This design was run with a modified .lib file in place of the original IHP SG13G2 PDK's. Gate delays, capacitances and power were changed (see the excerpt below), so these are not the results of the original IHP SG13G2. The PDK's .lef, .gds and wire RC files are unchanged.

===== config.mk =====
export PLATFORM = ihp-sg13g2
export DESIGN_NAME = seq_stream_ctrl
export DESIGN_NICKNAME = d
export VERILOG_FILES = /design/src/rtl/seq_det_pkg.sv /design/src/rtl/seq_match_window.sv /design/src/rtl/seq_stream_ctrl.sv
export SDC_FILE = /design/constraint.sdc
export NUM_CORES = 1
export LEC_CHECK = 0
export BUFFER_PORTS_ARGS = -buffer_cell sg13g2_buf_2
export CORE_MARGIN = 20
export CORE_UTILIZATION = 40
export DETAILED_ROUTE_END_ITERATION = 16
export LIB_FILES = /design/modified/sg13g2_stdcell_typ_1p20V_25C.lib
export PLACE_DENSITY_LB_ADDON = 0.08
export REMOVE_ABC_BUFFERS = 1
export SKIP_LAST_GASP = 1
export SLEW_MARGIN = 10
export SYNTH_ARGS = -nofsm -noshare
export SYNTH_HDL_FRONTEND = slang
export SYNTH_SLANG_ARGS = --single-unit

===== constraint.sdc =====
create_clock -name clk -period 1.55 [get_ports clk]
set_clock_uncertainty 0.2 [all_clocks]
set_input_delay 0.2325 -clock clk [delete_from_list [all_inputs] [get_ports clk]]
set_output_delay 0.2325 -clock clk [all_outputs]
set_load 0.02 [all_outputs]

===== src/rtl/seq_det_pkg.sv =====
// Shared definitions for the serial sequence-detector family.
package seq_det_pkg;

    // Controller state encoding.
    typedef enum logic [1:0] {
        IDLE  = 2'd0,
        ARM   = 2'd1,
        SHIFT = 2'd2,
        DONE  = 2'd3
    } state_t;

    // Pattern held in the configuration register before the first run.
    localparam logic [3:0] DEFAULT_PATTERN = 4'b1101;

endpackage


===== src/rtl/seq_match_window.sv =====
// Serial match window: PAT_W-bit history of the bit stream, a saturating
// fill counter and the comparator that flags a completed pattern.
module seq_match_window
    import seq_det_pkg::*;
#(
    parameter int PAT_W = 4
) (
    input  logic             clk,
    input  logic             reset_n,
    input  logic             serial_bit,
    input  logic             bit_en,
    input  logic             clr,
    input  logic             overlap,
    input  logic [PAT_W-1:0] pattern,
    output logic             hit
);

    localparam int FILL_W = $clog2(PAT_W + 1);
    localparam logic [FILL_W-1:0] FILL_FULL = FILL_W'(PAT_W);

    logic [PAT_W-1:0]  window_reg;
    logic [PAT_W-1:0]  window_next;
    logic [FILL_W-1:0] fill_reg;
    logic [FILL_W-1:0] fill_next;

    // Next window/fill values and the hit decision for the bit being consumed.
    // A clear in the same cycle suppresses the hit so an abort never strobes.
    always_comb begin
        window_next = {window_reg[PAT_W-2:0], serial_bit};
        fill_next   = (fill_reg == FILL_FULL) ? fill_reg : fill_reg + FILL_W'(1);
        hit         = bit_en & ~clr & (fill_next == FILL_FULL) & (window_next == pattern);
    end

    // Window and fill registers; non-overlap mode restarts the fill after a hit.
    always_ff @(posedge clk or negedge reset_n) begin
        if (!reset_n) begin
            window_reg <= '0;
            fill_reg   <= '0;
        end else if (clr) begin
            window_reg <= '0;
            fill_reg   <= '0;
        end else if (bit_en) begin
            window_reg <= window_next;
            fill_reg   <= (hit && !overlap) ? '0 : fill_next;
        end
    end

endmodule


===== src/rtl/seq_stream_ctrl.sv =====
// Word-to-serial stream controller: accepts words over valid/ready, shifts
// them MSB-first into the match window, counts hits and stops at a limit.
module seq_stream_ctrl
    import seq_det_pkg::*;
#(
    parameter int DATA_W = 8,
    parameter int PAT_W  = 4,
    parameter int CNT_W  = 8
) (
    input  logic              clk,
    input  logic              reset_n,
    input  logic              start,
    input  logic              abort,
    input  logic [PAT_W-1:0]  cfg_pattern,
    input  logic              cfg_overlap,
    input  logic [CNT_W-1:0]  cfg_limit,
    input  logic              in_valid,
    input  logic [DATA_W-1:0] in_data,
    output logic              in_ready,
    output logic              bit_out,
    output logic              bit_valid,
    output logic              match_pulse,
    output logic [CNT_W-1:0]  match_count,
    output logic              busy,
    output logic              done
);

    localparam int IDX_W = (DATA_W > 1) ? $clog2(DATA_W) : 1;

    state_t            state_reg;
    logic [DATA_W-1:0] shift_reg;
    logic [IDX_W-1:0]  idx_reg;
    logic [CNT_W-1:0]  count_reg;
    logic [PAT_W-1:0]  pattern_reg;
    logic              overlap_reg;
    logic [CNT_W-1:0]  limit_reg;
    logic              in_ready_reg;
    logic              bit_valid_reg;
    logic              match_pulse_reg;
    logic              busy_reg;
    logic              done_reg;

    logic              start_run;
    logic              win_clr;
    logic              win_bit_en;
    logic              hit;
    logic [CNT_W-1:0]  count_next;
    logic              limit_reached;

    // Run start, window control and hit bookkeeping derived from current state.
    always_comb begin
        start_run     = ((state_reg == IDLE) || (state_reg == DONE)) && start && !abort;
        win_clr       = abort || start_run;
        win_bit_en    = (state_reg == SHIFT);
        count_next    = (count_reg == '1) ? count_reg : count_reg + CNT_W'(1);
        limit_reached = hit && (limit_reg != '0) && (count_next == limit_reg);
    end

    seq_match_window #(
        .PAT_W (PAT_W)
    ) u_window (
        .clk        (clk),
        .reset_n    (reset_n),
        .serial_bit (shift_reg[DATA_W-1]),
        .bit_en     (win_bit_en),
        .clr        (win_clr),
        .overlap    (overlap_reg),
        .pattern    (pattern_reg),
        .hit        (hit)
    );

    // Main FSM with registered handshake, serial and status outputs.
    always_ff @(posedge clk or negedge reset_n) begin
        if (!reset_n) begin
            state_reg       <= IDLE;
            shift_reg       <= '0;
            idx_reg         <= '0;
            count_reg       <= '0;
            pattern_reg     <= PAT_W'(DEFAULT_PATTERN);
            overlap_reg     <= 1'b0;
            limit_reg       <= '0;
            in_ready_reg    <= 1'b0;
            bit_valid_reg   <= 1'b0;
            match_pulse_reg <= 1'b0;
            busy_reg        <= 1'b0;
            done_reg        <= 1'b0;
        end else begin
            match_pulse_reg <= 1'b0;
            if (abort) begin
                // Count is held so software can read how far the run got.
                state_reg     <= IDLE;
                in_ready_reg  <= 1'b0;
                bit_valid_reg <= 1'b0;
                busy_reg      <= 1'b0;
                done_reg      <= 1'b0;
            end else begin
                case (state_reg)
                    IDLE, DONE: begin
                        if (start) begin
                            state_reg    <= ARM;
                            pattern_reg  <= cfg_pattern;
                            overlap_reg  <= cfg_overlap;
                            limit_reg    <= cfg_limit;
                            count_reg    <= '0;
                            in_ready_reg <= 1'b1;
                            busy_reg     <= 1'b1;
                            done_reg     <= 1'b0;
                        end
                    end
                    ARM: begin
                        if (in_valid && in_ready_reg) begin
                            state_reg     <= SHIFT;
                            shift_reg     <= in_data;
                            idx_reg       <= IDX_W'(DATA_W - 1);
                            in_ready_reg  <= 1'b0;
                            bit_valid_reg <= 1'b1;
                        end
                    end
                    SHIFT: begin
                        shift_reg <= {shift_reg[DATA_W-2:0], 1'b0};
                        idx_reg   <= idx_reg - IDX_W'(1);
                        if (hit) begin
                            match_pulse_reg <= 1'b1;
                            count_reg       <= count_next;
                        end
                        if (limit_reached) begin
                            // Remaining bits of the current word are dropped.
                            state_reg     <= DONE;
                            bit_valid_reg <= 1'b0;
                            busy_reg      <= 1'b0;
                            done_reg      <= 1'b1;
                        end else if (idx_reg == '0) begin
                            state_reg     <= ARM;
                            bit_valid_reg <= 1'b0;
                            in_ready_reg  <= 1'b1;
                        end
                    end
                    default: state_reg <= IDLE;
                endcase
            end
        end
    end

    assign in_ready    = in_ready_reg;
    assign bit_out     = shift_reg[DATA_W-1] & bit_valid_reg;
    assign bit_valid   = bit_valid_reg;
    assign match_pulse = match_pulse_reg;
    assign match_count = count_reg;
    assign busy        = busy_reg;
    assign done        = done_reg;

endmodule


===== ihp-sg13g2_excerpts/config.mk =====
# Some lines of ihp-sg13g2/config.mk
# A value set with ?= is a default, which the design's own settings replace.
export DONT_USE_CELLS += \
sg13g2_lgcp_1 \
sg13g2_sighold \
sg13g2_slgcp_1 \
sg13g2_dfrbp_2
export IO_PLACER_V ?= Metal2
export IO_PLACER_H ?= Metal3
export MIN_ROUTING_LAYER    ?= Metal2
export MAX_ROUTING_LAYER    ?= Metal5

===== ihp-sg13g2_excerpts/tech.lef =====
# Some lines of ihp-sg13g2/lef/sg13g2_tech.lef
LAYER Metal2
  TYPE ROUTING ;
  DIRECTION VERTICAL ;
  PITCH 0.48 ;
  WIDTH 0.20 ;
END Metal2
LAYER Metal3
  TYPE ROUTING ;
  DIRECTION HORIZONTAL ;
  PITCH 0.42 ;
  WIDTH 0.20 ;
END Metal3
LAYER Metal4
  TYPE ROUTING ;
  DIRECTION VERTICAL ;
  PITCH 0.48 ;
  WIDTH 0.20 ;
END Metal4
LAYER Metal5
  TYPE ROUTING ;
  DIRECTION HORIZONTAL ;
  PITCH 0.42 ;
  WIDTH 0.20 ;
END Metal5
# Some lines of ihp-sg13g2/lef/sg13g2_stdcell.lef
SITE CoreSite
  CLASS CORE ;
  SIZE 0.48 BY 3.78 ;
END CoreSite

===== ihp-sg13g2_excerpts/setRC.tcl =====
# Some lines of ihp-sg13g2/setRC.tcl
# kohm/um and pF/um, for estimates until the routed wires are extracted.
set_layer_rc -layer Metal2 -resistance 2.53519E-03 -capacitance 1.69121E-04
set_layer_rc -layer Metal3 -resistance 1.54329E-03 -capacitance 1.82832E-04
set_layer_rc -layer Metal4 -resistance 6.31424E-04 -capacitance 1.66454E-04
set_layer_rc -layer Metal5 -resistance 6.84051E-04 -capacitance 8.57431E-05
set_wire_rc -signal -resistance 2.07259E-03 -capacitance 1.73072E-04
set_wire_rc -clock -resistance 2.48603E-03 -capacitance 1.44812E-04

===== ihp-sg13g2_excerpts/modified/cells.lib =====
/* Modified .lib (not the original IHP SG13G2 values) */
/* Excerpt of the modified library that the flow read. Cells: for some kinds of gate, the type with
   the most total area after synthesis of the first run. Some cells of the worst setup path after
   layout of the first run are included. Some of that path's arcs have their delay table, with only
   the index points near the path's slews and loads. Of an arc's conditions, only those that set its
   delay on the path are kept. The other tables are samples, cut to their first index points.
   Everything else is left out. */
/* /design/modified/sg13g2_stdcell_typ_1p20V_25C.lib (modified) */
library (sg13g2_stdcell_typ_1p20V_25C) {
  delay_model : table_lookup;
  capacitive_load_unit (1,pf);
  leakage_power_unit : "1pW";
  time_unit : "1ns";
  voltage_unit : "1V";
  nom_voltage : 1.2;
  power_lut_template (POWER_7x7ds1) {
    variable_1 : input_transition_time;
    variable_2 : total_output_net_capacitance;
  }
  lu_table_template (TIMING_DELAY_7x7ds1) {
    variable_1 : input_net_transition;
    variable_2 : total_output_net_capacitance;
  }
  power_lut_template (passive_POWER_7x1ds1) {
    variable_1 : input_transition_time;
  }
  cell (sg13g2_a21oi_1) {
    area : 9.072;
    cell_leakage_power : 67.5414;
    pin (Y) {
      direction : "output";
      function : "!((A1*A2)+B1)";
    }
    pin (A1) {
      direction : "input";
      capacitance : 0.00379754;
    }
    pin (A2) {
      direction : "input";
      capacitance : 0.00384236;
    }
    pin (B1) {
      direction : "input";
      capacitance : 0.00362665;
    }
  }
  cell (sg13g2_a221oi_1) {
    area : 14.5152;
    pin (Y) {
      direction : "output";
      function : "!((A1*A2)+(B1*B2)+C1)";
      timing () {
        related_pin : "A2";
        timing_sense : negative_unate;
        timing_type : combinational;
        when : "(A1 * !B1 * !B2 * !C1)";
        cell_fall (TIMING_DELAY_7x7ds1) {
          index_1 ("0.0186, 0.0966");
          index_2 ("0.001, 0.0234");
          values ( \
            "0.0563067, 0.158421", \
            "0.0901613, 0.196514" \
          );
        }
      }
    }
    pin (A1) {
      direction : "input";
      capacitance : 0.00373785;
    }
    pin (A2) {
      direction : "input";
      capacitance : 0.00378311;
    }
    pin (B1) {
      direction : "input";
      capacitance : 0.00368491;
    }
    pin (B2) {
      direction : "input";
      capacitance : 0.00380594;
    }
    pin (C1) {
      direction : "input";
      capacitance : 0.00359843;
    }
  }
  cell (sg13g2_and2_1) {
    area : 9.072;
    cell_leakage_power : 121.097;
    pin (X) {
      direction : "output";
      function : "(A*B)";
      timing () {
        related_pin : "A";
        timing_sense : positive_unate;
        timing_type : combinational;
        cell_rise (TIMING_DELAY_7x7ds1) {
          index_1 ("0.0186, 0.0966, 0.174");
          index_2 ("0.001, 0.0234, 0.039");
          values ( \
            "0.0636456, 0.129679, 0.171634", \
            "0.0945477, 0.161515, 0.203397", \
            "0.114827, 0.182587, 0.224686" \
          );
        }
      }
    }
    pin (A) {
      direction : "input";
      capacitance : 0.00315277;
    }
    pin (B) {
      direction : "input";
      capacitance : 0.00314479;
    }
  }
  cell (sg13g2_buf_2) {
    area : 9.072;
    pin (X) {
      direction : "output";
      function : "A";
      timing () {
        related_pin : "A";
        timing_sense : positive_unate;
        timing_type : combinational;
        cell_fall (TIMING_DELAY_7x7ds1) {
          index_1 ("0.0186, 0.0966, 0.174");
          index_2 ("0.001, 0.0468");
          values ( \
            "0.0567744, 0.113988", \
            "0.0905157, 0.148939", \
            "0.112699, 0.172894" \
          );
        }
      }
    }
    pin (A) {
      direction : "input";
      capacitance : 0.00298596;
    }
  }
  cell (sg13g2_buf_8) {
    area : 23.5872;
    cell_leakage_power : 838.155;
    pin (X) {
      direction : "output";
      function : "A";
    }
    pin (A) {
      direction : "input";
      capacitance : 0.00976499;
    }
  }
  cell (sg13g2_dfrbpq_1) {
    area : 48.9888;
    cell_leakage_power : 479.885;
    pin (Q) {
      direction : "output";
      function : "IQ";
      timing () {
        related_pin : "CLK";
        timing_sense : non_unate;
        timing_type : rising_edge;
        cell_rise (TIMING_DELAY_7x7ds1) {
          index_1 ("0.0186, 0.0966, 0.174");
          index_2 ("0.001, 0.0234");
          values ( \
            "0.12505, 0.177245", \
            "0.155106, 0.207762", \
            "0.175642, 0.2282" \
          );
        }
      }
    }
    pin (CLK) {
      direction : "input";
      capacitance : 0.00373907;
      internal_power () {
        rise_power (passive_POWER_7x1ds1) {
          index_1 ("0.0186, 0.0966");
          values ( \
            "0.00762229, 0.00735574" \
          );
        }
      }
    }
    pin (D) {
      direction : "input";
      capacitance : 0.00191649;
    }
    pin (RESET_B) {
      direction : "input";
      capacitance : 0.00686699;
    }
    ff (IQ,IQN) {
      clear : "RESET_B'";
      clocked_on : "CLK";
      next_state : "D";
    }
  }
  cell (sg13g2_inv_1) {
    area : 5.4432;
    cell_leakage_power : 77.4939;
    pin (Y) {
      direction : "output";
      function : "!(A)";
    }
    pin (A) {
      direction : "input";
      capacitance : 0.0031542;
    }
  }
  cell (sg13g2_inv_8) {
    area : 18.144;
    pin (Y) {
      direction : "output";
      function : "!(A)";
      timing () {
        related_pin : "A";
        timing_sense : negative_unate;
        timing_type : combinational;
        cell_rise (TIMING_DELAY_7x7ds1) {
          index_1 ("0.0966, 0.174");
          index_2 ("0.001, 0.1872, 0.312");
          values ( \
            "0.0231382, 0.0978015, 0.132613", \
            "0.0281845, 0.123711, 0.162565" \
          );
        }
      }
    }
    pin (A) {
      direction : "input";
      capacitance : 0.0246958;
    }
  }
  cell (sg13g2_mux2_1) {
    area : 18.144;
    cell_leakage_power : 248.802;
    pin (X) {
      direction : "output";
      function : "(!S*A0)+(S*A1)";
      timing () {
        related_pin : "A0";
        timing_sense : positive_unate;
        timing_type : combinational;
        cell_rise (TIMING_DELAY_7x7ds1) {
          index_1 ("0.0186, 0.0966");
          index_2 ("0.001, 0.0234, 0.039");
          values ( \
            "0.0590995, 0.111927, 0.145133", \
            "0.0856657, 0.138743, 0.172021" \
          );
        }
      }
      internal_power () {
        related_pin : "S";
        rise_power (POWER_7x7ds1) {
          index_1 ("0.0186, 0.0966, 0.174");
          index_2 ("0.001, 0.0234, 0.039");
          values ( \
            "0.00916754, 0.00955194, 0.00957972", \
            "0.00907528, 0.0094402, 0.00949918", \
            "0.00904377, 0.00933718, 0.00939939" \
          );
        }
      }
    }
    pin (A0) {
      direction : "input";
      capacitance : 0.00325324;
    }
    pin (A1) {
      direction : "input";
      capacitance : 0.00337499;
    }
    pin (S) {
      direction : "input";
      capacitance : 0.00590886;
    }
  }
  cell (sg13g2_nand2_1) {
    area : 7.2576;
    cell_leakage_power : 73.9335;
    pin (Y) {
      direction : "output";
      function : "!(A*B)";
    }
    pin (A) {
      direction : "input";
      capacitance : 0.00357855;
    }
    pin (B) {
      direction : "input";
      capacitance : 0.00369287;
    }
  }
  cell (sg13g2_nand4_1) {
    area : 10.8864;
    pin (Y) {
      direction : "output";
      function : "!(A*B*C*D)";
      timing () {
        related_pin : "A";
        timing_sense : negative_unate;
        timing_type : combinational;
        cell_fall (TIMING_DELAY_7x7ds1) {
          index_1 ("0.0186, 0.0966, 0.174");
          index_2 ("0.001, 0.0234");
          values ( \
            "0.0354282, 0.14645", \
            "0.051636, 0.167091", \
            "0.0630559, 0.187702" \
          );
        }
      }
    }
    pin (A) {
      direction : "input";
      capacitance : 0.00356008;
    }
    pin (B) {
      direction : "input";
      capacitance : 0.00373282;
    }
    pin (C) {
      direction : "input";
      capacitance : 0.00375605;
    }
    pin (D) {
      direction : "input";
      capacitance : 0.00371918;
    }
  }
  cell (sg13g2_nor2_1) {
    area : 7.2576;
    cell_leakage_power : 48.9249;
    pin (Y) {
      direction : "output";
      function : "!(A+B)";
    }
    pin (A) {
      direction : "input";
      capacitance : 0.00392248;
    }
    pin (B) {
      direction : "input";
      capacitance : 0.00376559;
    }
  }
  cell (sg13g2_nor3_2) {
    area : 16.3296;
    pin (Y) {
      direction : "output";
      function : "!(A+B+C)";
      timing () {
        related_pin : "A";
        timing_sense : negative_unate;
        timing_type : combinational;
        cell_rise (TIMING_DELAY_7x7ds1) {
          index_1 ("0.0186, 0.0966");
          index_2 ("0.001, 0.0468");
          values ( \
            "0.0509689, 0.200394", \
            "0.06927, 0.220366" \
          );
        }
      }
    }
    pin (A) {
      direction : "input";
      capacitance : 0.00743;
    }
    pin (B) {
      direction : "input";
      capacitance : 0.00741982;
    }
    pin (C) {
      direction : "input";
      capacitance : 0.00718769;
    }
  }
  cell (sg13g2_o21ai_1) {
    area : 9.072;
    cell_leakage_power : 134.238;
    pin (Y) {
      direction : "output";
      function : "!((A1+A2)*B1)";
      timing () {
        related_pin : "A1";
        timing_sense : negative_unate;
        timing_type : combinational;
        cell_rise (TIMING_DELAY_7x7ds1) {
          index_1 ("0.0186, 0.0966");
          index_2 ("0.001, 0.0234, 0.039");
          values ( \
            "0.0401049, 0.134176, 0.19859", \
            "0.057209, 0.153619, 0.218203" \
          );
        }
      }
      internal_power () {
        related_pin : "B1";
        rise_power (POWER_7x7ds1) {
          index_1 ("0.0186, 0.0966, 0.174");
          index_2 ("0.001, 0.0234, 0.039");
          values ( \
            "0.00160531, 0.00209212, 0.00208489", \
            "0.00145993, 0.00186839, 0.00190533", \
            "0.00160048, 0.00173127, 0.00186052" \
          );
        }
      }
    }
    pin (A1) {
      direction : "input";
      capacitance : 0.00300068;
    }
    pin (A2) {
      direction : "input";
      capacitance : 0.00297313;
    }
    pin (B1) {
      direction : "input";
      capacitance : 0.00285657;
    }
  }
  cell (sg13g2_or2_1) {
    area : 9.072;
    cell_leakage_power : 89.6181;
    pin (X) {
      direction : "output";
      function : "(A+B)";
      timing () {
        related_pin : "B";
        timing_sense : positive_unate;
        timing_type : combinational;
        cell_rise (TIMING_DELAY_7x7ds1) {
          index_1 ("0.0186, 0.0966");
          index_2 ("0.001, 0.0234, 0.039");
          values ( \
            "0.0380992, 0.0860057, 0.117633", \
            "0.0630462, 0.111462, 0.143196" \
          );
        }
      }
    }
    pin (A) {
      direction : "input";
      capacitance : 0.00266625;
    }
    pin (B) {
      direction : "input";
      capacitance : 0.00248089;
    }
  }
  cell (sg13g2_xnor2_1) {
    area : 14.5152;
    cell_leakage_power : 202.558;
    pin (Y) {
      direction : "output";
      function : "!(A^B)";
      timing () {
        related_pin : "A";
        timing_sense : non_unate;
        timing_type : combinational;
        cell_rise (TIMING_DELAY_7x7ds1) {
          index_1 ("0.0186, 0.0966, 0.174");
          index_2 ("0.001, 0.0234");
          values ( \
            "0.0478686, 0.164045", \
            "0.0721053, 0.192353", \
            "0.0871615, 0.216803" \
          );
        }
      }
    }
    pin (A) {
      direction : "input";
      capacitance : 0.00702724;
    }
    pin (B) {
      direction : "input";
      capacitance : 0.00636039;
    }
  }
}

Results with the modified .lib:
# After elaboration in Yosys (flattened, before gate mapping)
# Index checks and enable logic that the tools add are counted.
# totals
register_bits,45
out_inout_bits,14
# op_classes
bitwise,6
n_eq_ne,17
muxes,41
n_addsub,3
n_reduce_logical,26
# ops
operator,count
$mux 8,4
$pmux 8 s2,2
$mux 3,7
$mux 1,17
$ne 3x3->1 const B,5
$reduce_and 3->1,5
$mux 2,5
$add 8x1->8 const B,1
$eq 8x8->1,1
$eq 8x8->1 const B,1
$reduce_and 4->1,2
$reduce_bool 8->1,1
$eq 3x3->1 const B,2
$logic_and 1x1->1,6
$ne 2x2->1 const B,3
$pmux 1 s2,3
$pmux 2 s3,1
$pmux 3 s2,1
$reduce_bool 2->1,3
$reduce_bool 3->1,2
$and 1x1->1,4
$eq 2x2->1 const B,2
$eq 4x4->1,1
$ne 4x4->1 const B,1
other kinds (10),13

# Logic depth before layout (Yosys ltp)
# Gate-level depths: netlist of the first run.
# logic_depth
word_depth,14
ltp_mapped,10
ltp_nobuf,8

# Cells and area by module
# A second synthesis of the first run with hierarchy kept.
# hier_totals
cells_unflattened,302
hier_area_um2,4622.8
# modules_own_cells
module,instances,area_each_um2,cells_per_inst
seq_stream_ctrl,1,4022.2,265
seq_match_window,1,600.6,37

# Worst setup path after synthesis of the first run
# No wires, ideal clock.
# synth_timing
path_kind,register to register
from,"register count_reg[0], in the netlist match_count[0]"
to,"register bit_valid_reg, in the netlist bit_valid"
path_slack_ns,0.144
path_buffers,2
setup_time_ns,0.107
arrival_time_ns,1.098
required_ns,1.243
path_stages_with_launch,9
path_cell_list,dfrbpq_1 buf_16 and4_2 buf_8 a21o_1 nand4_1 nor4_2 or2_1 a221oi_1
# synth_via
elab_chain_cells,7
# synth_rtl
item,line,source
start: declaration,seq_stream_ctrl.sv:33,logic [CNT_W-1:0] count_reg;
start signal: assignment,seq_stream_ctrl.sv:124,count_reg <= count_next;
$add 8x1->8 or $eq 8x8->1 (tied branches),seq_stream_ctrl.sv:55,count_next = (count_reg == '1) ? count_reg : count_reg + CNT_W'(1);
$mux 8 (*),seq_stream_ctrl.sv:55,
$eq 8x8->1 (*),seq_stream_ctrl.sv:56,limit_reached = hit && (limit_reg != '0) && (count_next == limit_reg);
$logic_and 1x1->1 (*),seq_stream_ctrl.sv:56,
$mux 1,seq_stream_ctrl.sv:126,if (limit_reached) begin
$pmux 1 s2,seq_stream_ctrl.sv:97,case (state_reg)
$mux 1,seq_stream_ctrl.sv:89,if (abort) begin
end signal: assignment,seq_stream_ctrl.sv:93,bit_valid_reg <= 1'b0;
end signal: assignment,seq_stream_ctrl.sv:129,bit_valid_reg <= 1'b0;
end signal: assignment,seq_stream_ctrl.sv:134,bit_valid_reg <= 1'b0;
end: declaration,seq_stream_ctrl.sv:38,logic bit_valid_reg;
# Mark *: on every way between the ends. The rest lies on a longest branch, timed or not.
# A chain may end at the register's enable or synchronous reset.

# Worst setup path after layout of the first run
# layout_timing
from,input abort
to,"register bit_valid_reg, in the netlist bit_valid"
# layout_via
elab_chain_cells,12
# layout_rtl
item,line,source
start: declaration,seq_stream_ctrl.sv:13,"input logic abort,"
$logic_not 1->1,seq_stream_ctrl.sv:52,start_run = ((state_reg == IDLE) || (state_reg == DONE)) && start && !abort;
$logic_and 1x1->1,seq_stream_ctrl.sv:52,
$logic_or 1x1->1,seq_stream_ctrl.sv:53,win_clr = abort || start_run;
$not 1->1,seq_match_window.sv:31,hit = bit_en & ~clr & (fill_next == FILL_FULL) & (window_next == pattern);
$and 1x1->1 (3 in series),seq_match_window.sv:31,
$logic_and 1x1->1 (2 in series),seq_stream_ctrl.sv:56,
$mux 1,seq_stream_ctrl.sv:126,
$pmux 1 s2,seq_stream_ctrl.sv:97,
$mux 1,seq_stream_ctrl.sv:89,
# Parallel ways exist; a longest one is shown, timed or not.

# Cells and area after synthesis of the first run, for the excerpt's cell types
# synth_cell_usage
cell_type,count,area_um2
dfrbpq_1,45,2204.5
mux2_1,16,290.3
o21ai_1,31,281.2
a21oi_1,27,244.9
nor2_1,25,181.4
nand2_1,20,145.2
and2_1,12,108.9
buf_8,4,94.3
xnor2_1,5,72.6
inv_1,13,70.8
or2_1,7,63.5
nand4_1,4,43.5
a221oi_1,2,29.0
buf_2,2,18.1
inv_8,1,18.1
nor3_2,1,16.3
types not in the excerpt (23),67,760.1
total,282,4642.9

# Cell delays on the worst setup path of the routed design of the first run
# Loads are pin plus wire capacitance. Wire resistance can move a delay away from a plain table lookup.
# layout_path_start
path_kind,input to register
port_arrival_ns,0.2325
# layout_path_arcs
cell_type,arc,edge_in_out,wire_delay_in_ns,input_transition_ns,load_cap_pF,arc_delay_ns
dlygate4sd3_1,A->X,fall->fall,0.0000,0.0000,0.0041,0.3343
buf_2,A->X,fall->fall,0.0000,0.0371,0.0302,0.1012
nor3_2,A->Y,fall->rise,0.0005,0.0542,0.0114,0.0934
nand3_1,C->Y,rise->fall,0.0001,0.0807,0.0296,0.1577
inv_8,A->Y,fall->rise,0.0003,0.1621,0.0464,0.0493
nand4_1,A->Y,rise->fall,0.0004,0.0404,0.0086,0.0780
nor4_2,C->Y,fall->rise,0.0001,0.0791,0.0112,0.1251
buf_8,A->X,rise->rise,0.0001,0.1122,0.0315,0.1028
or2_1,B->X,rise->rise,0.0009,0.0302,0.0075,0.0557
a221oi_1,A2->Y,rise->fall,0.0000,0.0305,0.0032,0.0715
# layout_path_end
arrival_time_ns,1.4040
required_ns,1.4624
path_slack_ns,0.0584

Results with the modified .lib:
==> results.md, run 1 <==
* Max-slew headroom at about nine tenths
* Pwr dens at 390 nW/um^2
* Most frequent cell after synthesis: dfrbpq_1
* Hold slack at 17.2 ps
* Startpoint Class: input port
* Hold Crit Class: input port to flop
* Compound-Gate Fraction of Synth Area at approximately 14%
* R2R depth at 9
* # IOs at 40
* Leak at 281 nW
* Max-fanout violation count at 0
* Worst skew pair latency at about 220 ps
* Largest net degree at the start of global routing at 9
* Max Cap Violations at 0
* TritonCTS clock tree: done
* Std-Cell Rows at 27
* Initial Utilization at 42.3%
* Violation count after the first detailed-routing iteration at 91
* Die X-Extent at 148 microns
* Clock-pin slew on the worst setup and hold paths at 50 ps
* Port Buffers at 39
* Maximum vdd drop at 4.94 mV
* Fraction of layout cells with a size suffix above 1 at 18.2%
* Core area at between 10000 and 15000 sq um
* Avg Cell Area, Syn at ~16 sq um
* Inst Count DP at between 300 and 400
* Setup crit end kind: flop
* Tcrit/Tclk final at 96.2%
* CTS Buf Count at 9
* Hpwl dp at 6.79 mm
* DRC viols at 0
* Post-Synthesis Cells at 282
* Achievable clock frequency at ~670 MHz
* Final Cell Area at about 5500 sq um
* Detailed Routing Iterations Pass 1 at 4
* Top cell type's share of synthesized area at 47.5%
* Crit Path Max Fanout at 7
* Post-synthesis cell type count at 39
* Total number of vias at 2154
* Die Y at 148 microns
* Critical path required time at between 1000 and 1500 ps
* Dominant synthesized flop cell: dfrbpq_1
* Resized Gates After CTS at 0
* Dpl cell area at 5040 sq um
* First-pass GRT wire length at between 10 and 15 mm
* Initial antenna violation count at 0
* Pre-CTS WS at 56.4 ps
* Final period demand of the worst path at 1490 ps
* Final setup fails at 0
* H-tree depth at 3
* TNS Setup at 0 ps
* GRT Overall Usage at 5.77%
* Register area share after synthesis at 47.5%
* Slew @ Worst Pin at 275 ps
* Area share of and/or/nand/nor cells after synthesis at 22.8%
* Die area at 21800 sq um
* Mux share of post-synthesis cell area at around 6.3%
* WS Path Type: input port to flop
* Taps Inserted at 0
* Commonest cells post-synth: 45 x dfrbpq_1, 31 x o21ai_1, 27 x a21oi_1
* ANT nets after route at 0
* Status: completed
* Mapped cell area at between 4000 and 5000 sq um
* Post-synthesis register bit count at 45
* Finished Layout Cells at around 370
* Inserted Diodes at 0
* Synth-to-layout area growth at 18.5%
* Synth warn at 1
* Clock Path Buffers at 2
* Clock tree root driver cell: buf_4
* Vias in the first global route at 2268
* Largest area contributor in the netlist: dfrbpq_1
* Largest family of logic cells by synthesized area: simple AND/OR/NAND/NOR gates
* Synth top area cells: dfrbpq_1 47%, mux2_1 6.3%, o21ai_1 6.1%, a21oi_1 5.3%, nor2_1 3.9%
* Congestion Overflow GR at 0
* # nets final at 394
* Synthesized-area fraction occupied by xor and xnor cells at 2.50%
* GP Congestion at 0.481
* Drt wl/cell at 23.6 microns
* Pins Over Slew Limit at 0
* Routed WL at slightly below 9 mm
* Unrepaired setup endpoints after global routing: false
* Hold Path Stages at 3
* Drt via density at 5.84
* Final hold viol count at 0
* Crit path DAT at ~1400 ps
* Setup ws final at 58.4 ps
* CTS Sinks at 45
-- through the flow --
stage                     power, mW  utilization, %
after detailed placement       1.66            46.0
after CTS                      2.17            49.8
final                          2.14            50.1
after floorplan                1.53               -
after global routing           2.27            50.1
after global placement         1.65            46.0
-- timing repair --
| item | in CTS | in global routing |
|---|---|---|
| setup buffers | 0 | 1 |
| hold endpoints to repair | 15 | 1 |
| setup endpoints to repair | 0 | 3 |
| hold buffers | 15 | 1 |
-- logic make-up (layout without fill, tap and decap cells) --
| family | after synthesis | count (layout) |
|---|---|---|
| multiplexers | 16 | 16 |
| XOR/XNOR | 8 | 8 |
| flip-flops | 45 | 45 |
| buffers and inverters | 29 | 116 |
| AO/OA/AOI/OAI | 67 | 67 |
| AND/OR/NAND/NOR | 117 | 117 |
-- final cells by class --
| type | instances | area (sq um) |
|---|---|---|
| fillers | 652 | 5470 |
| inverters | 14 | 88.9 |
| repair buffers | 90 | 931 |
| multi-input cells | 208 | 2100 |
| flip-flops and latches | 45 | 2200 |
| clock buffers | 12 | 174 |
-- final timing paths --
kind                                            endpoint                       start  slack (ps)
worst max-delay path               bit_valid$_DFFE_PN0P_                       abort          60
worst min-delay path            shift_reg[3]$_DFFE_PN0P_                  in_data[3]          20
worst max register to register     bit_valid$_DFFE_PN0P_  match_count[2]$_DFFE_PN0P_          90
min in group asynchronous               busy$_DFFE_PN0P_                     reset_n          50
max in group asynchronous          match_pulse$_DFF_PN0_                     reset_n         770
worst min register to register    idx_reg[1]$_DFFE_PN0P_      idx_reg[1]$_DFFE_PN0P_          20
-- cells in the final DEF, fill, tap and decap left out, types with 2 or more instances in the layout --
cell type      instances
nor2_1                25
a22oi_1                3
mux2_1                16
dlygate4sd3_1         16
nand2b_1               5
nor2b_1                5
or4_1                  2
a21oi_1               27
dfrbpq_1              45
nor3_1                10
nand3b_1               3
xnor2_1                5
and2_1                12
a21o_1                 3
buf_4                 13
nand2_1               20
or2_1                  7
buf_1                 28
a221oi_1               2
buf_8                  3
inv_1                 13
o21ai_1               31
buf_2                 42
xor2_1                 3
nand4_1                4
nand3_1               14
-- worst max-delay path: stages --
cell and delay, ps:
dlygate4sd3_1 330, buf_2 100, nor3_2 90, nand3_1 160, inv_8 50, nand4_1 80, nor4_2 130, buf_8 100
or2_1 60, a221oi_1 70
-- power by group --
group          switching, mW  internal (mW)  total (mW)
clock                  0.318          0.173       0.491
sequential            0.0986           1.24        1.34
combinational          0.164          0.149       0.313
-- metal layers --
layer,GRT usage (%),vias to the layer above,wire (microns)
Metal1,-,1189,-
Metal2,15.5,950,5080
Metal3,8.45,15,3550
Metal4,0,0,88
Metal5,0,-,0
(Power assumes the default switching activity.)
==> run 2: changes to the inputs <==
Settings changed: PLACE_DENSITY set to 0.57, PLACE_DENSITY_LB_ADDON 0.08 to not set.
Results with the modified .lib:
==> results.md, run 2 (synthesis results as in run 1) <==
* Dpl cell area at 5030 sq um (-0.25%)
* Max-fanout violation count at 0 (unchanged)
* Reg area at 2210 sq um (about the same)
* Hold Crit Class: input port to flop
* Metal3 Wirelength at 3.90 mm (+10%)
* Multi-input gate area at 2100 sq um (unchanged)
* Congestion Overflow GR at 0 (unchanged)
* Critical path required time at 1480 ps (+20 ps)
* Die Y at 148 microns (unchanged)
* Achievable clock frequency at 686 MHz (+2.3%)
* Taps Inserted at 0 (unchanged)
* Fillers at 640 (-1.8%)
* Die area at 21800 sq um (unchanged)
* Max-slew headroom at 89.6% (+0.55 points)
* H-tree depth at 3 (unchanged)
* Violation count after the first detailed-routing iteration at 110 (+21%)
* Initial Utilization at 42.3% (unchanged)
* Crit Path Max Fanout at 7 (unchanged)
* Vias in the first global route at 2270 (+0.088%)
* Pins Over Slew Limit at 0 (unchanged)
* GRT Overall Usage at 5.69% (-0.079 points)
* WL Metal4 at 412 microns (+370%)
* Drt wl/cell at 24.0 microns (+1.6%)
* CTS Sinks at 45 (unchanged)
* Most frequent cells in the layout: 44 x dfrbpq_1, 44 x buf_2, 33 x buf_1
* Max Cap Violations at 0 (unchanged)
* Clock-pin slew on the worst setup and hold paths at 50 ps (about the same)
* Hpwl dp at 6.79 mm (about the same)
* Clock Path Buffers at 2 (unchanged)
* Tcrit/Tclk final at 94.0% (-2.2 points)
* DRT Metal2 WL at 4.64 mm (-8.7%)
* Clock tree root driver cell: buf_4
* TritonCTS clock tree: done
* Crit path DAT at 1380 ps (-20 ps)
* First-pass GRT wire length at 13.9 mm (-0.62%)
* GP Congestion at 0.499 (+3.6%)
* Drt via density at 5.92 (+1.4%)
* Core area at 11000 sq um (unchanged)
* Worst skew pair latency at 220 ps (about the same)
* # nets final at 398 (+1.0%)
* Inserted Diodes at 0 (unchanged)
* Routed WL at 8.95 mm (+2.7%)
* Fraction of layout cells with a size suffix above 1 at 18.2% (+0.073 points)
* Pre-CTS WS at 85.1 ps (+28.7 ps)
* Std-Cell Rows at 27 (unchanged)
* Setup ws final at 92.6 ps (+34.2 ps)
* Port Buffers at 39 (unchanged)
* Maximum vdd drop at 3.02 mV (-39%)
* Die X-Extent at 148 microns (unchanged)
* ANT nets after route at 0 (unchanged)
* Pwr dens at 391 nW/um^2 (+0.33%)
* Startpoint Class: flop
* Detailed Routing Iterations Pass 1 at 4 (unchanged)
* Leak at 281 nW (about the same)
* Total power at 2.15 mW (+0.19%)
* Setup crit end kind: flop
* Final period demand of the worst path at 1460 ps (-34.2 ps)
* # IOs at 40 (unchanged)
* Final hold viol count at 0 (unchanged)
* DRC viols at 0 (unchanged)
* Final setup fails at 0 (unchanged)
* Status: completed
* Initial antenna violation count at 0 (unchanged)
* Slew @ Worst Pin at 261 ps (-13.9 ps)
* WS Path Type: flop to flop
* Total number of vias at 2207 (+2.5%)
* CTS Buf Count at 9 (unchanged)
* Largest net degree at the start of global routing at 9 (unchanged)
* Final Cell Area at 5500 sq um (-0.13%)
* Synth-to-layout area growth at 18.4%
run 2: metal layers:
layer / vias up / part of all wire (%) / global-route usage [%]
Metal1: 1186 / - / -
Metal2: 961 / 52 / 14.2
Metal3: 60 / 44 / 9.15
Metal4: 0 / 4.6 / 0
Metal5: - / 0 / 0
run 2: final timing paths:
| kind | startpoint | to | slack [ps] | depth (start not counted) |
|---|---|---|---|---|
| worst max-delay path | match_count[0]$_DFFE_PN0P_ | in_ready$_DFFE_PN0P_ | 90 | 9 |
| worst min-delay path | in_data[6] | shift_reg[6]$_DFFE_PN0P_ | 20 | 3 |
| worst max register to register | match_count[0]$_DFFE_PN0P_ | in_ready$_DFFE_PN0P_ | 90 | 9 |
| worst min register to register | idx_reg[1]$_DFFE_PN0P_ | idx_reg[1]$_DFFE_PN0P_ | 30 | 1 |
| max in group asynchronous | reset_n | match_count[6]$_DFFE_PN0P_ | 760 | 3 |
| min in group asynchronous | reset_n | state_reg[0]$_DFFE_PN0P_ | 40 | 1 |
run 2: through the flow:
| step | instances | TNS, ps | hold slack, ps | util (%) |
|---|---|---|---|---|
| floorplan | 267 | 0 | -1.07 | - |
| global placement | 340 | 0 | 10.5 | 45.8 |
| detailed placement | 340 | 0 | 11.0 | 45.8 |
| CTS | 367 | 0 | 10.2 | 49.7 |
| global route | 373 | -4.05 | 12.1 | 50.1 |
| finish | 373 | 0 | 22.9 | 50.1 |
run 2: timing repair:
item                       in CTS  in global routing
setup buffers                   0                  6
hold endpoints to repair       15                  0
hold buffers                   15                  0
resized for setup               0                  1
setup endpoints to repair       0                  2
run 2: layout make-up:
| class | count | share of cell area [%] |
|---|---|---|
| repair buffers | 94 | 16.8 |
| multi-input cells | 208 | 38.3 |
| flip-flops and latches | 45 | 40.1 |
| inverters | 14 | 1.62 |
| clock buffers | 12 | 3.17 |
run 2: where the power goes:
part	switching [mW]	internal, mW
Combinational	0.165	0.147
Sequential	0.101	1.24
Clock	0.319	0.173
Total	0.586	1.56
run 2: critical path, cell delays in order, from the launching register on:
cell and delay (ps):
dfrbpq_1 210, and4_2 250, buf_1 120, nand3_1 60
a221oi_1 100, o21ai_1 70, nor4_2 170, buf_1 130
o21ai_1 40, o21ai_1 20
==> run 3: changes to the inputs <==
Settings changed: CELL_PAD_IN_SITES_DETAIL_PLACEMENT set to 1, CELL_PAD_IN_SITES_GLOBAL_PLACEMENT set to 1, PLACE_DENSITY 0.57 to 0.69.
Results with the modified .lib:
==> results.md, run 3 (synthesis results as in run 1) <==
* Internal Power at 1.56 mW (about the same)
* Final hold viol count at 0 (unchanged)
* First-pass GRT wire length at 15.3 mm (+9.8%)
* Max-slew headroom at 91.9% (+2.3 points)
* Final Util at 49.8% (-0.33 points)
* Clock-pin slew on the worst setup and hold paths at 50 ps (about the same)
* Congestion Overflow GR at 0 (unchanged)
* Die area at 21800 sq um (unchanged)
* WS Path Type: flop to flop
* ANT nets after route at 0 (unchanged)
* Clk pwr share at 22.8% (about the same)
* TritonCTS clock tree: done
* Crit Path Max Fanout at 5 (-2)
* Sequential Power Share at 62.7% (+0.2 points)
* Pwr dens at 394 nW/um^2 (+0.71%)
* Inserted Diodes at 0 (unchanged)
* R2R depth at 8 (-1)
* Die X-Extent at 148 microns (unchanged)
* DRC viols at 0 (unchanged)
* Largest net degree at the start of global routing at 9 (unchanged)
* Drt wl/cell at 26.4 microns (+10%)
* Initial Utilization at 42.3% (unchanged)
* Detailed Routing Iterations Pass 1 at 4 (unchanged)
* CTS Buf Count at 9 (unchanged)
* Core area at 11000 sq um (unchanged)
* Status: completed
* R2r startpoint: match_count[1]$_DFFE_PN0P_
* # nets final at 393 (-1.3%)
* Max Cap Violations at 0 (unchanged)
* Hold Crit Class: input port to async pin
* Sw Share at 27.3% (+0.077 points)
* Vias in the first global route at 2398 (+5.6%)
* Achievable clock frequency at 697 MHz (+1.5%)
* # IOs at 40 (unchanged)
* Clock Path Buffers at 2 (unchanged)
* Inst Count DP at 339 (-0.29%)
* Synth-to-layout area growth at 17.6%
* GP Congestion at 0.489 (-1.9%)
* Switching power at 0.588 mW (+0.33%)
* Reg2reg setup slack at 110 ps (+20 ps)
* Total power at 2.15 mW (about the same)
* Std-Cell Rows at 27 (unchanged)
* Worst skew pair latency at 230 ps (about the same)
* CTS Sinks at 45 (unchanged)
* Fraction of layout cells with a size suffix above 1 at 18.5% (+0.25 points)
* Most frequent cells in the layout: 44 x dfrbpq_1, 44 x buf_2, 31 x o21ai_1
* Startpoint Class: flop
* Combinational Power Share at 14.5% (about the same)
* Critical path required time at 1470 ps (about the same)
* Die Y at 148 microns (unchanged)
* TNS Setup at 0 ps (unchanged)
* Total number of vias at 2250 (+1.9%)
* Maximum vdd drop at 6.39 mV (+110%)
* R2r endpoint: bit_valid$_DFFE_PN0P_
* Routed WL at 9.72 mm (+8.6%)
* Clock tree root driver cell: buf_4
* Crit path DAT at 1350 ps (-30 ps)
* Pins Over Slew Limit at 0 (unchanged)
* Slew @ Worst Pin at 203 ps (-57.9 ps)
* Hold slack at 15.7 ps (-7.24 ps)
* H-tree depth at 3 (unchanged)
* Drt via density at 6.11 (+3.3%)
* Hpwl dp at 7.35 mm (+8.2%)
* Violation count after the first detailed-routing iteration at 114 (+3.6%)
* Unrepaired setup endpoints after global routing: false
* Max-fanout violation count at 0 (unchanged)
* Finished Layout Cells at 368 (-1.3%)
* Initial antenna violation count at 0 (unchanged)
* Final setup fails at 0 (unchanged)
* Tcrit/Tclk final at 92.6% (-1.4 points)
* Port Buffers at 39 (unchanged)
* Taps Inserted at 0 (unchanged)
* Leak at 260 nW (-7.5%)
* Setup crit end kind: flop
* Final period demand of the worst path at 1440 ps (-21.7 ps)
* GRT Overall Usage at 6.21% (+0.53 points)
[run 3: how the worst max path moves through the flow]
stage	from	end	slack (ps)
floorplan	match_count[0]$_DFFE_PN0P_	bit_valid$_DFFE_PN0P_	80
detailed placement	match_count[1]$_DFFE_PN0P_	bit_valid$_DFFE_PN0P_	120
global placement	match_count[1]$_DFFE_PN0P_	in_ready$_DFFE_PN0P_	170
global route	match_count[0]$_DFFE_PN0P_	bit_valid$_DFFE_PN0P_	9
finish	match_count[1]$_DFFE_PN0P_	bit_valid$_DFFE_PN0P_	110
CTS	match_count[1]$_DFFE_PN0P_	bit_valid$_DFFE_PN0P_	100
[run 3: layout make-up]
type / instances / area (sq um)
clock buffers: 12 / 174
fillers: 752 / 5510
repair buffers: 89 / 885
multi-input cells: 208 / 2100
inverters: 14 / 88.9
flip-flops and latches: 45 / 2210
[run 3: power groups by stage]
stage                     clock, mW  combinational [mW]  sequential (mW)
after global routing          0.552               0.350             1.37
final                         0.489               0.312             1.35
after CTS                     0.513               0.313             1.35
after detailed placement          0               0.298             1.36
after floorplan                   0               0.200             1.33
after global placement            0               0.289             1.36
[run 3: critical path, stage by stage, from the launching register on]
cell	delay (ps)
dfrbpq_2	180
and4_2	210
buf_1	90
buf_1	90
a21o_1	120
nand4_1	90
nor4_2	160
or2_1	100
a221oi_1	80
[run 3: metrics by stage]
| step | cell area (sq um) | setup slack, ps |
|---|---|---|
| floorplan | 4400 | 75.4 |
| detailed placement | 5020 | 120 |
| CTS | 5430 | 105 |
| global route | 5460 | 9.38 |
| finish | 5460 | 114 |
| global placement | 5020 | 166 |
[run 3: what timing repair did]
item                                    4_1_cts  5_1_grt
endpoints found under the hold margin        14        1
endpoints found under the setup margin        0        2
setup buffers                                 0        2
resized for setup                             0        2
hold buffers                                 14        1
[run 3: layer usage]
metal / vias to the layer above / GRT usage [%] / wire, microns
Metal5: - / 0 / 0
Metal4: 0 / 0 / 123
Metal3: 30 / 9.62 / 4100
Metal2: 1033 / 16.0 / 5500
Metal1: 1187 / - / -
